**src/rtl/bcd_down_timer_pkg.sv**
```systemverilog
// bcd_timer_pkg: shared state type, BCD limit and nibble clamp for the BCD down timer
package bcd_timer_pkg;
    typedef enum logic [1:0] {IDLE, RUN, HOLD} state_t;
    localparam logic [3:0] BCD_MAX = 4'd9;
    function automatic logic [3:0] bcd_clamp(input logic [3:0] nibble);
        return nibble > BCD_MAX ? BCD_MAX : nibble;
    endfunction
endpackage

```
**src/rtl/bcd_down_timer_if.sv**
```systemverilog
// bcd_down_timer_if: control/status bundle between a controller and the BCD down timer
interface bcd_down_timer_if #(parameter int DIGITS = 2);
    logic                  load;
    logic [4*DIGITS-1:0]   load_val;
    logic                  start;
    logic                  pause;
    logic [4*DIGITS-1:0]   count;
    logic                  running;
    logic                  done;
    logic                  zero;
    modport master (output load, load_val, start, pause, input count, running, done, zero);
    modport slave  (input load, load_val, start, pause, output count, running, done, zero);
endinterface

```
**src/rtl/bcd_down_timer_digit.sv**
```systemverilog
// bcd_digit_down: one registered BCD decade that decrements when its borrow input is set
module bcd_digit_down
    import bcd_timer_pkg::*;
(
    input  logic       clk,
    input  logic       clr,
    input  logic       ld,
    input  logic [3:0] ld_val,
    input  logic       dec,
    input  logic       borrow_in,
    output logic [3:0] q,
    output logic       borrow_out,
    output logic       is_zero
);
    assign is_zero    = q == 4'd0;
    assign borrow_out = borrow_in & is_zero;
    always_ff @(posedge clk or negedge clr)
        if (!clr) q <= '0;
        else if (ld) q <= ld_val;
        else if (dec && borrow_in) q <= is_zero ? BCD_MAX : q - 4'd1;
endmodule

```
**src/rtl/bcd_down_timer.sv**
```systemverilog
// bcd_down_timer: loadable multi-decade BCD countdown with pause, done pulse and optional auto-reload
module bcd_down_timer
    import bcd_timer_pkg::*;
#(
    parameter int DIGITS      = 2,
    parameter bit AUTO_RELOAD = 1'b0
) (
    input logic            clk,
    input logic            clr,
    bcd_down_timer_if.slave bus
);
    localparam int W = 4 * DIGITS;
    state_t          state, state_d;
    logic [W-1:0]    preset, load_clamped, ld_vec;
    logic [DIGITS:0] borrow;
    logic [DIGITS-1:0] dz;
    logic            dec, reload, done_d, term;
    always_comb begin
        load_clamped = '0;
        for (int k = 0; k < DIGITS; k++) load_clamped[4*k +: 4] = bcd_clamp(bus.load_val[4*k +: 4]);
    end
    assign ld_vec    = bus.load ? load_clamped : preset;
    assign borrow[0] = 1'b1;
    // the borrow ripples out of the top decade only when every decade is zero
    assign term      = borrow[DIGITS];
    generate
        for (genvar g = 0; g < DIGITS; g++) begin : g_digit
            bcd_digit_down u_digit (
                .clk       (clk),
                .clr       (clr),
                .ld        (bus.load | reload),
                .ld_val    (ld_vec[4*g +: 4]),
                .dec       (dec),
                .borrow_in (borrow[g]),
                .q         (bus.count[4*g +: 4]),
                .borrow_out(borrow[g+1]),
                .is_zero   (dz[g])
            );
        end
    endgenerate
    assign bus.zero    = &dz;
    assign bus.running = state == RUN;
    always_comb begin
        state_d = state;
        dec     = 1'b0;
        reload  = 1'b0;
        done_d  = 1'b0;
        if (bus.load) state_d = IDLE;
        else
            unique case (state)
                IDLE: state_d = (bus.start && !term) ? RUN : IDLE;
                RUN: begin
                    if (term) begin
                        done_d  = 1'b1;
                        reload  = AUTO_RELOAD && preset != '0;
                        state_d = reload ? RUN : IDLE;
                    end else if (bus.pause) state_d = HOLD;
                    else dec = 1'b1;
                end
                HOLD: state_d = bus.start ? RUN : HOLD;
                default: state_d = IDLE;
            endcase
    end
    always_ff @(posedge clk or negedge clr)
        if (!clr) begin
            state    <= IDLE;
            preset   <= '0;
            bus.done <= 1'b0;
        end else begin
            state    <= state_d;
            bus.done <= done_d;
            if (bus.load) preset <= load_clamped;
        end
endmodule

```
**src/flat_wrapper.sv**
```systemverilog
// flat-port wrapper written by rule: the top's interface ports become plain ports
module bcd_down_timer_flat import bcd_timer_pkg::*;
#(
    parameter int DIGITS      = 2,
    parameter bit AUTO_RELOAD = 1'b0
)
  (clk, clr, bus_load, bus_load_val, bus_start, bus_pause, bus_count, bus_running, bus_done, bus_zero);
  bcd_down_timer_if #(.DIGITS(DIGITS)) bus_i ();
  input logic clk;
  input logic clr;
  input wire logic [$bits(bus_i.load)-1:0] bus_load;
  input wire logic [$bits(bus_i.load_val)-1:0] bus_load_val;
  input wire logic [$bits(bus_i.start)-1:0] bus_start;
  input wire logic [$bits(bus_i.pause)-1:0] bus_pause;
  output wire logic [$bits(bus_i.count)-1:0] bus_count;
  output wire logic [$bits(bus_i.running)-1:0] bus_running;
  output wire logic [$bits(bus_i.done)-1:0] bus_done;
  output wire logic [$bits(bus_i.zero)-1:0] bus_zero;
  assign bus_i.load = bus_load;
  assign bus_i.load_val = bus_load_val;
  assign bus_i.start = bus_start;
  assign bus_i.pause = bus_pause;
  assign bus_count = bus_i.count;
  assign bus_running = bus_i.running;
  assign bus_done = bus_i.done;
  assign bus_zero = bus_i.zero;
  bcd_down_timer #(.DIGITS(DIGITS), .AUTO_RELOAD(AUTO_RELOAD)) u_core (.clk(clk), .clr(clr), .bus(bus_i));
endmodule
```
**config.mk**
```make
export PLATFORM = ihp-sg13g2
export DESIGN_NAME = bcd_down_timer_flat
export DESIGN_NICKNAME = d
export VERILOG_FILES = /design/src/rtl/bcd_down_timer_pkg.sv /design/src/rtl/bcd_down_timer_if.sv /design/src/rtl/bcd_down_timer_digit.sv /design/src/rtl/bcd_down_timer.sv /design/src/flat_wrapper.sv
export SDC_FILE = /design/constraint.sdc
export NUM_CORES = 1
export LEC_CHECK = 0
export ABC_AREA = 1
export BUFFER_PORTS_ARGS = -buffer_cell sg13g2_buf_2
export CORE_AREA = 20 20 83 86
export DETAILED_ROUTE_END_ITERATION = 16
export DIE_AREA = 0 0 103 106
export GPL_ROUTABILITY_DRIVEN = 0
export PLACE_DENSITY_LB_ADDON = 0.1
export REMOVE_ABC_BUFFERS = 1
export SLEW_MARGIN = 5
export SYNTH_ARGS = -nofsm -noshare
export SYNTH_HDL_FRONTEND = slang
export SYNTH_SLANG_ARGS = --single-unit
```
**constraint.sdc**
```tcl
create_clock -name clk -period 1.3 [get_ports clk]
set_clock_uncertainty 0.1 [all_clocks]
set_input_delay 0.065 -clock clk [delete_from_list [all_inputs] [get_ports clk]]
set_output_delay 0.065 -clock clk [all_outputs]
set_load 0.02 [all_outputs]
```
---- Word level (Yosys, flattened, before mapping) ----
Cells that the tools add are included.
operators by class
  add/sub/neg operators ................... 2
  order comparisons ....................... 2
  equality and inequality tests ........... 3
  muxes and demuxes ....................... 22
  bitwise logic cells ..................... 1
  reduce and logical (&&, ||, !) cells .... 9
operators with widths
  kind                                                   number
  2-to-1 mux 4 bit                                       8
  greater-than comparator 4 bit (second input constant)  2
  logical NOT 4 bit                                      2
  2-to-1 mux 1 bit                                       8
  2-to-1 mux 2 bit                                       4
  2-to-1 mux 8 bit                                       1
  subtractor 4 x 1 -> 4 bit (second input constant)      2
  case mux 2 bit (3 select lines)                        1
  != test 4 x 3 -> 1 bit (second input constant)         1
  nonzero test 2 bit                                     2
  equality test 2 x 1 -> 1 bit (second input constant)   1
  equality test 2 bit (second input constant)            1
  logical AND 1 bit                                      2
  logical NOT 2 bit                                      1
  AND reduction 2 bit                                    1
  AND 1 bit                                              1
  logical NOT 1 bit                                      1
word-level totals
  register bits ........................... 19
  input port bits ......................... 13

---- Logic depth before layout (Yosys ltp) ----
Gate-level depths: netlist (run 1).
  depth in word-level cells ............... 8
  gate-level depth with buffers ........... 9

---- Hierarchy ----
From an unflattened synthesis (run 1), not the netlist that was laid out.
unflattened totals
  cell total of the unflattened synthesis .. 132
  area, all modules ....................... 1879.6 um^2
by module, submodules not included
  module          times used  cells each  area an instance (um^2)  seq. area each (um^2)
  bcd_down_timer  1           62          968.9                    538.9
  bcd_digit_down  2           35          455.3                    196.0

---- Least setup slack after synthesis (run 1) ----
OpenSTA, ideal clock, no wires.
  path kind ............................... register to register
  start ................................... reg u_core.g_digit[1].u_digit.q[0]
  end ..................................... reg u_core.g_digit[1].u_digit.q[1]
  data arrival time ....................... 0.871 ns
  slack ................................... 0.211 ns
  cell stages (with the launch flop) ...... 10
  buffers on the path ..................... 1
  period minus slack after synthesis ...... 1.089 ns
  path through ............................ dfrbpq_1 -> nor2_2 -> nand2_2 -> nor2_2 -> nand2_2 -> nand3_1 -> nand2_2 -> buf_4 -> nand3_1 -> nand2_1
between the ends
  word-level cells in the longest chain between the ends .. 7
RTL lines
  what                          line                        source
  start, declared               bcd_down_timer_digit.sv:11  output logic [3:0] q,
  start signal, assigned        bcd_down_timer_digit.sv:19  else if (ld) q <= ld_val;
  start signal, assigned        bcd_down_timer_digit.sv:20  else if (dec && borrow_in) q <= is_zero ? BCD_MAX : q - 4'd1;
  logical NOT 4 bit             bcd_down_timer_digit.sv:15  assign is_zero = q == 4'd0;
  AND 1 bit                     bcd_down_timer_digit.sv:16  assign borrow_out = borrow_in & is_zero;
  2-to-1 mux 1 bit              bcd_down_timer.sv:53        if (term) begin
  2-to-1 mux 1 bit              bcd_down_timer.sv:50        unique case (state)
  2-to-1 mux 1 bit              bcd_down_timer.sv:48        if (bus.load) state_d = IDLE;
  logical AND 1 bit             bcd_down_timer_digit.sv:20
  nonzero test 2 bit (no line)  -
Parallel ways exist; a longest one is shown, timed or not. The select of a mux whose other input is x is not followed.
A chain may end at the register's enable or synchronous reset.

---- Final worst setup path (run 1) ----
  start ................................... reg u_core.g_digit[0].u_digit.q[0]
  end ..................................... reg u_core.g_digit[1].u_digit.q[2]
between the ends
  word-level cells in the longest chain between the ends .. 7
RTL lines
  what                              line
  start, declared                   bcd_down_timer_digit.sv:11
  start signal, assigned            bcd_down_timer_digit.sv:19
  start signal, assigned            bcd_down_timer_digit.sv:20
  logical NOT 4 bit (*)             bcd_down_timer_digit.sv:15
  AND 1 bit                         bcd_down_timer_digit.sv:16
  2-to-1 mux 1 bit                  bcd_down_timer.sv:53
  2-to-1 mux 1 bit                  bcd_down_timer.sv:50
  2-to-1 mux 1 bit                  bcd_down_timer.sv:48
  logical AND 1 bit (*)             bcd_down_timer_digit.sv:20
  nonzero test 2 bit (no line) (*)  -
Mark *: on every way between the ends. The rest lies on a longest branch, timed or not.

==> results.toml, run 1 <==
[finish]
postLayoutCellArea_um2 = 1497
drive_gt1_share_pct = 32.50
nets = 134
fin_cells = 120
synthToLayoutAreaGrowth_pct = 23.50
final_core_util_pct = 39.66
antenna_cells = 0

[clocking]
clkSinkCount = 11
root_buffer = "buf_2"
cts.clk_slew.worst_paths_ns = 0.07
cts_setup_buffers = 0
cts_buffer_depth = 2
cts_buffers = 3
h-tree-depth = 1
cts_tree = "built"
insertion_delay_ns = 0.17

[sta]
maxSlewHeadroom_pct = 91.87
drv_fanout = 0
fin_tns_setup_ns = 0
max_slew.worst_pin.slew_ns = 0.2038
period_needed_ns = 1.147
whs_ns = 0.01432
hold_viol = 0
grt_setup_unrepaired = "false"
setup-violations-final = 0
fmax_ghz = 0.8718
final_max_slew_viol_count = 0
fin_ws_ns = 0.1530
period_share_pct = 88.23

[logic_synthesis]
synth_cells = 89
synth_area_leaders = "dfrbpq_1 44%, nand2_1 11%, o21ai_1 6.7%"
synth_top_flop_cell = "dfrbpq_1"
syn_area_per_cell_um2 = 13.62
synth_cell_type_count = 17
syn_area_um2 = 1212
synth_warnings = 1
yosysSeqAreaShare_pct = 44.47
yosys.area.top_type_share_pct = 44.47
yosys.area.top_type = "dfrbpq_1"
yosysMostFrequentCell = "nand2_1"
ys_ff_latch = 11
ys_top_cells_by_count = "19 x nand2_1, 11 x dfrbpq_1, 11 x inv_1"

[die]
num_rows = 16
coreArea_um2 = 3774
dieHeight_um = 106
dieArea_um2 = 10920
die_x_um = 103
start_util_pct = 32.12
num_tap_cells = 0
boundaryPins = 24

[placed_design]
placed_cells = 115
dpl_cell_area_um2 = 1437
place_ws_ns = 0.1183
hpwl_mm = 2.088
port_buffers = 23

[worst_setup_path]
endpoint_kind = "register"
crit_chain = "nor2_2, nand2_2, nor2b_2, nand2_2, nand3_1, nand2_2, nand2_1, nand2_1, nand2_1"
cp_data_required_time_ns = 1.25
cp.arrival_ns = 1.10
slowest_stage = "dfrbpq_2"
critical_path_class = "reg2reg"
path_max_fanout = 6
max_stage_delay_ns = 0.23
start_kind = "register"

[routing]
num_vias = 626
drt_iter0_markers = 28
first_pass_iters = 4
routed_wirelength_mm = 2.509
wl_metal3_mm = 1.102
drc_errors = 0
routed-wl-metal4_um = 0
via_per_inst = 5.217
post_drt_wl_per_cell_um = 20.91
metal2_length_mm = 1.407
routed.top_layer = "Metal3"
drt.antenna.violating_nets = 0

[power_and_ir_drop]
ir_drop_v = 0.004289
leakage_nw = 144.1
power_density_nw_per_um2 = 682.4
total_power_mw = 1.022

[global_routing]
grtUsageTotal_pct = 3.420
grt_pass1_vias = 671
grt_pass1_wl_mm = 4.010
gr-total-overflow = 0
antenna_found_initial = 0
grt_max_degree = 9

[run]
drv_cap = 0

[min_path]
hold_class = "in2reg"

[outcome]
status = "completed"
## final timing paths
check / start / endpoint / slack [ns] / cells after the start
worst max-delay path: u_core.g_digit[0].u_digit.q[0] / u_core.g_digit[1].u_digit.q[2] / 0.15 / 9
worst min-delay path: bus_start / u_core.state[1] / 0.01 / 4
min in group asynchronous: clr / u_core.state[1] / 0.37 / 2
max in group asynchronous: clr / u_core.state[0] / 0.47 / 3
worst max register to register: u_core.g_digit[0].u_digit.q[0] / u_core.g_digit[1].u_digit.q[2] / 0.15 / 9
worst min register to register: u_core.g_digit[1].u_digit.q[1] / u_core.g_digit[1].u_digit.q[1] / 0.23 / 2
## layer usage
layer   track usage, %  vias up
Metal1               -      356
Metal2           8.736      270
Metal3           5.431        0
Metal4               0        0
Metal5               0        -
## final cells by class
cell class | instances | area, µm²
Clock buffer | 3 | 27.22
Clock inverter | 1 | 5.443
Fill cell | 270 | 2277
Inverter | 11 | 59.88
Multi-Input combinational cell | 66 | 598.8
Sequential cell | 11 | 544.3
Timing Repair Buffer | 28 | 261.3
## repair_timing
| action | in CTS | in global routing |
|---|---|---|
| hold buffers | 0 | 1 |
| endpoints found under the setup margin | 0 | 3 |
| endpoints found under the hold margin | 0 | 4 |
| gates resized for setup | 0 | 4 |
## registers in the layout, summed over array words and instances (netlist names)
| signal | flops |
|---|---|
| u_core.g_digit.u_digit.q | 8 |
| u_core.state | 2 |
| u_core.bus.done | 1 |
## logic make-up after synthesis
group	Yosys count	synth area share, %
AO/OA/AOI/OAI	16	12.42
buffers and inverters	12	6.138
XOR/XNOR	4	4.791
AND/OR/NAND/NOR	46	32.19
flip-flops	11	44.47
## cell usage in the layout (no fill, tap or decap), drive strengths merged
cell type	instances
xnor2	3
nand2	23
xor2	1
inv	12
nand3	7
a21oi	4
o21ai	9
nor2	12
nor2b	2
a22oi	3
nor3	2
buf	30
dfrbpq	11
dlygate4sd3	1
## critical path: cells and delay by family (launching register included)
family / cells / cell delay [ns]
AND/OR/NAND/NOR: 9 / 0.71
flip-flops: 1 / 0.23
## where the power goes
part           switching, mW  internal [mW]
Sequential            0.0441          0.549
Clock                 0.0740         0.0486
Combinational          0.173          0.132
Total                  0.291          0.730
Note: power is estimated with default switching activity, not from simulation.
==> inputs of run 2 (changes only) <==
--- a/config.mk
+++ b/config.mk
@@ -11,7 +11,6 @@
 export DETAILED_ROUTE_END_ITERATION = 16
 export DIE_AREA = 0 0 103 106
 export GPL_ROUTABILITY_DRIVEN = 0
-export PLACE_DENSITY_LB_ADDON = 0.1
 export REMOVE_ABC_BUFFERS = 1
 export SLEW_MARGIN = 5
 export SYNTH_ARGS = -nofsm -noshare
==> run 2 against run 1 <==
Sequential power hardly changed. Largest cell class unchanged. Design area is 0.24% lower. Global-route usage about the same. Via count grew 5.1%. Worst hold slack better by 0.0018 ns. Die area is the same. Critical path type unchanged. Flip-flop and latch count did not move. Critical endpoint is now u_core.g_digit[0].u_digit.q[0].
==> results.toml, run 2 (synthesized netlist as in run 1, its figures left out) <==
[routing]
drt_iter0_markers = 21
first_pass_iters = 4
routed_wirelength_mm = 2.628
drt.antenna.violating_nets = 0
drc_errors = 0
via_per_inst = 5.438
num_vias = 658
post_drt_wl_per_cell_um = 21.72

[finish]
fin_cells = 121
top_regs = "u_core.g_digit.u_digit.q: 8 flops, u_core.state: 2 flops, u_core.bus.done: 1 flops"
drive_gt1_share_pct = 29.75
layout_common_cells = "26 x buf_2, 19 x nand2_1, 12 x inv_1"
regMostFlops = "u_core.g_digit.u_digit.q"
antenna_cells = 0
final_core_util_pct = 39.57
synthToLayoutAreaGrowth_pct = 23.20
largest_reg_flops = 8
final_common_cell = "buf_2"
nets = 135

[worst_setup_path]
cp_data_required_time_ns = 1.25
critical_path_class = "reg2reg"
cp.arrival_ns = 1.14
critPathBufInv = 1
crit_chain = "nor2_2, nand2_2, nor2b_2, nand2_2, nand3_1, nand2_2, buf_1, o21ai_1"
endpoint_kind = "register"
crit_family = "simple AND/OR/NAND/NOR gates"
max_stage_delay_ns = 0.24
start_kind = "register"
path_max_fanout = 6
crit_top_cell = "nand2_2"
slowest_stage = "dfrbpq_1"

[min_path]
hold_class = "in2reg"

[global_routing]
grt_pass1_vias = 675
metal4_usage_pct = 0
antenna_found_initial = 0
grtUsageTotal_pct = 3.468
busiest_layer = "Metal2"
gr-usage-metal3_pct = 5.826
grt_pass1_wl_mm = 4.082
grt_max_degree = 8
gr-total-overflow = 0
metal2_usage_pct = 8.414

[die]
dieHeight_um = 106
boundaryPins = 24
dieArea_um2 = 10920
die_x_um = 103
num_tap_cells = 0
start_util_pct = 32.12
coreArea_um2 = 3774
num_rows = 16

[sta]
fmax_ghz = 0.8410
final_max_slew_viol_count = 0
drv_fanout = 0
grt_setup_unrepaired = "false"
period_needed_ns = 1.189
setup-violations-final = 0
fin_tns_setup_ns = 0
maxSlewHeadroom_pct = 93.55
period_share_pct = 91.47
max_slew.worst_pin.slew_ns = 0.1617
hold_viol = 0

[power_and_ir_drop]
ir_drop_v = 0.003720
total_power_mw = 1.033
leakage_nw = 149.0
power_density_nw_per_um2 = 691.7

[clocking]
cts_tree = "built"
root_buffer = "buf_2"
cts_buffers = 3
cts.clk_slew.worst_paths_ns = 0.08
clkSinkCount = 11
cts_buffer_depth = 2
h-tree-depth = 1
cts_setup_buffers = 0
insertion_delay_ns = 0.17

[run]
drv_cap = 0

[placed_design]
placed_cells = 116
hpwl_mm = 2.116
port_buffers = 23

[outcome]
status = "completed"
==> run 2: layout make-up <==
type	count	area, µm²
clock buffers	3	27.22
inverters	11	59.88
clock inverters	1	5.443
fillers	249	2281
repair buffers	29	261.3
flip-flops and latches	11	540.7
multi-input cells	66	598.8
==> run 2: final timing paths <==
| check | startpoint | to | slack, ns | cells after the start |
|---|---|---|---|---|
| worst min register to register | u_core.g_digit[1].u_digit.q[2] | u_core.g_digit[1].u_digit.q[2] | 0.24 | 2 |
| min in group asynchronous | clr | u_core.state[0] | 0.03 | 1 |
| worst max register to register | u_core.g_digit[0].u_digit.q[1] | u_core.g_digit[0].u_digit.q[0] | 0.11 | 8 |
| worst min-delay path | bus_load | u_core.bus.done | 0.02 | 3 |
| max in group asynchronous | clr | u_core.g_digit[0].u_digit.q[3] | 0.85 | 2 |
| worst max-delay path | u_core.g_digit[0].u_digit.q[1] | u_core.g_digit[0].u_digit.q[0] | 0.11 | 8 |
==> run 2: repair_timing <==
action                                  in CTS  in global routing
hold endpoints to repair                     1                  0
endpoints found under the setup margin       0                  1
hold buffers                                 1                  0
resized for setup                            0                  1
==> run 2: layer usage <==
layer	wire, µm	share of wire (%)
Metal5	0	0
Metal4	0	0
Metal3	1207	46
Metal2	1421	54
==> run 2: tightest hold or removal path, stage by stage <==
cell and delay (ns):
buf_2 0.07, nor3_2 0.05, nor2b_1 0.07
==> run 2: where the power goes <==
part           total, mW  switching [mW]  internal, mW
Sequential         0.591          0.0462         0.545
Clock              0.130          0.0815        0.0488
Combinational      0.311           0.180         0.131
==> run 2: stage by stage <==
| step | cell area, µm² | hold WS (ns) | setup slack [ns] |
|---|---|---|---|
| after global placement | 1442 | 0.1765 | 0.1610 |
| final | 1493 | 0.01614 | 0.1109 |
| after floorplan | 1198 | 0.06201 | 0.1598 |
| after CTS | 1491 | 0.01177 | 0.08013 |
| after global routing | 1493 | 0.01046 | 0.005018 |
| after detailed placement | 1442 | 0.1849 | 0.1139 |
==> inputs of run 3 (changes only) <==
==> constraint.sdc (replaced) <==
create_clock -name clk -period 1.5 [get_ports clk]
set_clock_uncertainty 0.1 [all_clocks]
set_input_delay 0.075 -clock clk [delete_from_list [all_inputs] [get_ports clk]]
set_output_delay 0.075 -clock clk [all_outputs]
set_load 0.02 [all_outputs]
==> run 3 against run 2 <==
Worst hold slack improved by 0.013 ns. Cell count decreased by 1.7%. Wire length decreased by 4.7%. Die area unchanged. Maximum frequency decreased by 5.3%. Largest cell class unchanged. Clock-buffer cell count unchanged. Register-to-register slack improved by 0.13 ns. Worst setup slack improved by 0.13 ns. Highest routed layer is now Metal4. Combinational power decreased by 18%. Design area decreased by 1.1%. Largest power group unchanged. Sequential power decreased by 13%.
==> results.toml, run 3 (synthesized netlist as in run 1, its figures left out) <==
[outcome]
status = "completed"

[power_and_ir_drop]
seqPwrFrac_pct = 58.9
ir_drop_v = 0.004525
power_density_nw_per_um2 = 594.8
leakage_nw = 149.1
p_clk_share_pct = 12.0
p_int_mw = 0.6251
p_sw_mw = 0.2533
p_sw_share_pct = 28.83
power_frac_comb_pct = 29.2

[clocking]
cts_tree = "built"
cts_setup_buffers = 0
h-tree-depth = 1
root_buffer = "buf_2"
cts_buffers = 3
ctsResizeCount = 0
cts.clk_slew.worst_paths_ns = 0.07
insertion_delay_ns = 0.17
cts_buffer_depth = 2
cts.hold.buffers_added = 1
clkSinkCount = 11

[routing]
routed-wl-metal4_um = 20
drt.antenna.violating_nets = 0
num_vias = 640
metal2_length_mm = 1.351
via_per_inst = 5.378
drc_errors = 0
post_drt_wl_per_cell_um = 21.04
first_pass_iters = 4
wl_metal3_mm = 1.132
drt_iter0_markers = 43
routed_wirelength_mm = 2.504

[sta]
max_slew.worst_pin.slew_ns = 0.1495
grt_setup_unrepaired = "false"
fmax_ghz = 0.7960
period_share_pct = 83.75
fin_tns_setup_ns = 0
period_needed_ns = 1.256
drv_fanout = 0
hold_viol = 0
setup-violations-final = 0
final_max_slew_viol_count = 0
fin_ws_ns = 0.2437
maxSlewHeadroom_pct = 94.04

[finish]
nets = 133
largest_reg_flops = 8
regMostFlops = "u_core.g_digit.u_digit.q"
top_regs = "u_core.g_digit.u_digit.q: 8 flops, u_core.state: 2 flops, u_core.bus.done: 1 flops"
antenna_cells = 0
final_common_cell = "buf_2"
layout_common_cells = "26 x buf_2, 19 x nand2_1, 12 x inv_1"
drive_gt1_share_pct = 29.41
synthToLayoutAreaGrowth_pct = 21.86

[worst_setup_path]
endpoint_kind = "register"
cp_data_required_time_ns = 1.44
critical_path_class = "reg2reg"
rr_startpoint = "u_core.g_digit[0].u_digit.q[0]"
cp.arrival_ns = 1.19
rr_worst_depth = 8
path_max_fanout = 8
rr_endpoint = "u_core.g_digit[0].u_digit.q[3]"
start_kind = "register"
rrSetupSlack_ns = 0.24

[global_routing]
gr-total-overflow = 0
grt_pass1_wl_mm = 3.974
grt_pass1_vias = 686
grtUsageTotal_pct = 3.391
grt_max_degree = 9
antenna_found_initial = 0

[min_path]
min_from = "bus_pause"
hold_class = "in2reg"
hold_depth = 4
min_to = "u_core.state[0]"

[die]
dieHeight_um = 106
coreArea_um2 = 3774
die_x_um = 103
start_util_pct = 32.12
dieArea_um2 = 10920
num_rows = 16
num_tap_cells = 0
boundaryPins = 24

[placed_design]
hpwl_mm = 2.104
port_buffers = 23
place_ws_ns = 0.2568

[run]
drv_cap = 0
[run 3: cell count changes in the layout (fill, tap and decap cells not counted)]
cell and change:
buf_1 -2, dfrbpq_2 -1, dfrbpq_1 +1
[run 3: final cells by class]
| cell class | count | area (µm²) |
|---|---|---|
| Clock inverter | 1 | 5.443 |
| Multi-Input combinational cell | 66 | 598.8 |
| Timing Repair Buffer | 27 | 246.8 |
| Inverter | 11 | 59.88 |
| Fill cell | 251 | 2297 |
| Clock buffer | 3 | 27.22 |
| Sequential cell | 11 | 538.9 |
[run 3: worst max-delay path by stage]
stage / startpoint / depth (start not counted) / endpoint
floorplan: u_core.g_digit[0].u_digit.q[0] / 9 / u_core.g_digit[1].u_digit.q[0]
global placement: u_core.g_digit[0].u_digit.q[0] / 9 / u_core.g_digit[0].u_digit.q[1]
detailed placement: u_core.g_digit[0].u_digit.q[0] / 9 / u_core.g_digit[0].u_digit.q[1]
CTS: u_core.g_digit[0].u_digit.q[0] / 8 / u_core.g_digit[0].u_digit.q[3]
global route: u_core.g_digit[0].u_digit.q[0] / 9 / u_core.g_digit[0].u_digit.q[1]
finish: u_core.g_digit[0].u_digit.q[0] / 8 / u_core.g_digit[0].u_digit.q[3]
[run 3: critical path: stages (launching register included)]
cell	delay, ns
dfrbpq_1	0.24
nor2_2	0.10
nand2_2	0.07
nor2b_2	0.07
nand2_2	0.09
nand3_1	0.08
nand2_2	0.10
buf_1	0.16
o21ai_1	0.11
[run 3: metrics by stage]
step                      utilization (%)  area [µm²]  hold WS, ns  std cells  total power [mW]
after floorplan                         -        1198      0.07201         88            0.6861
after global placement              37.84        1428       0.1847        114            0.7785
after detailed placement            37.84        1428       0.1903        114            0.7823
after CTS                           39.13        1477      0.02434        119            0.8868
after global routing                39.13        1477      0.02013        119            0.9306
final                               39.13        1477      0.02884        119            0.8785
[run 3: per-layer routing]
metal / GRT usage (%) / share of wire (%)
Metal2: 8.276 / 54
Metal3: 5.662 / 45
Metal4: 0 / 0.80
Metal5: 0 / 0
[run 3: power groups by stage]
stage	clock [mW]	sequential, mW	combinational, mW
global route	0.122	0.524	0.285
finish	0.105	0.517	0.256
floorplan	0	0.547	0.139
detailed placement	0	0.525	0.257
CTS	0.109	0.518	0.260
global placement	0	0.523	0.256
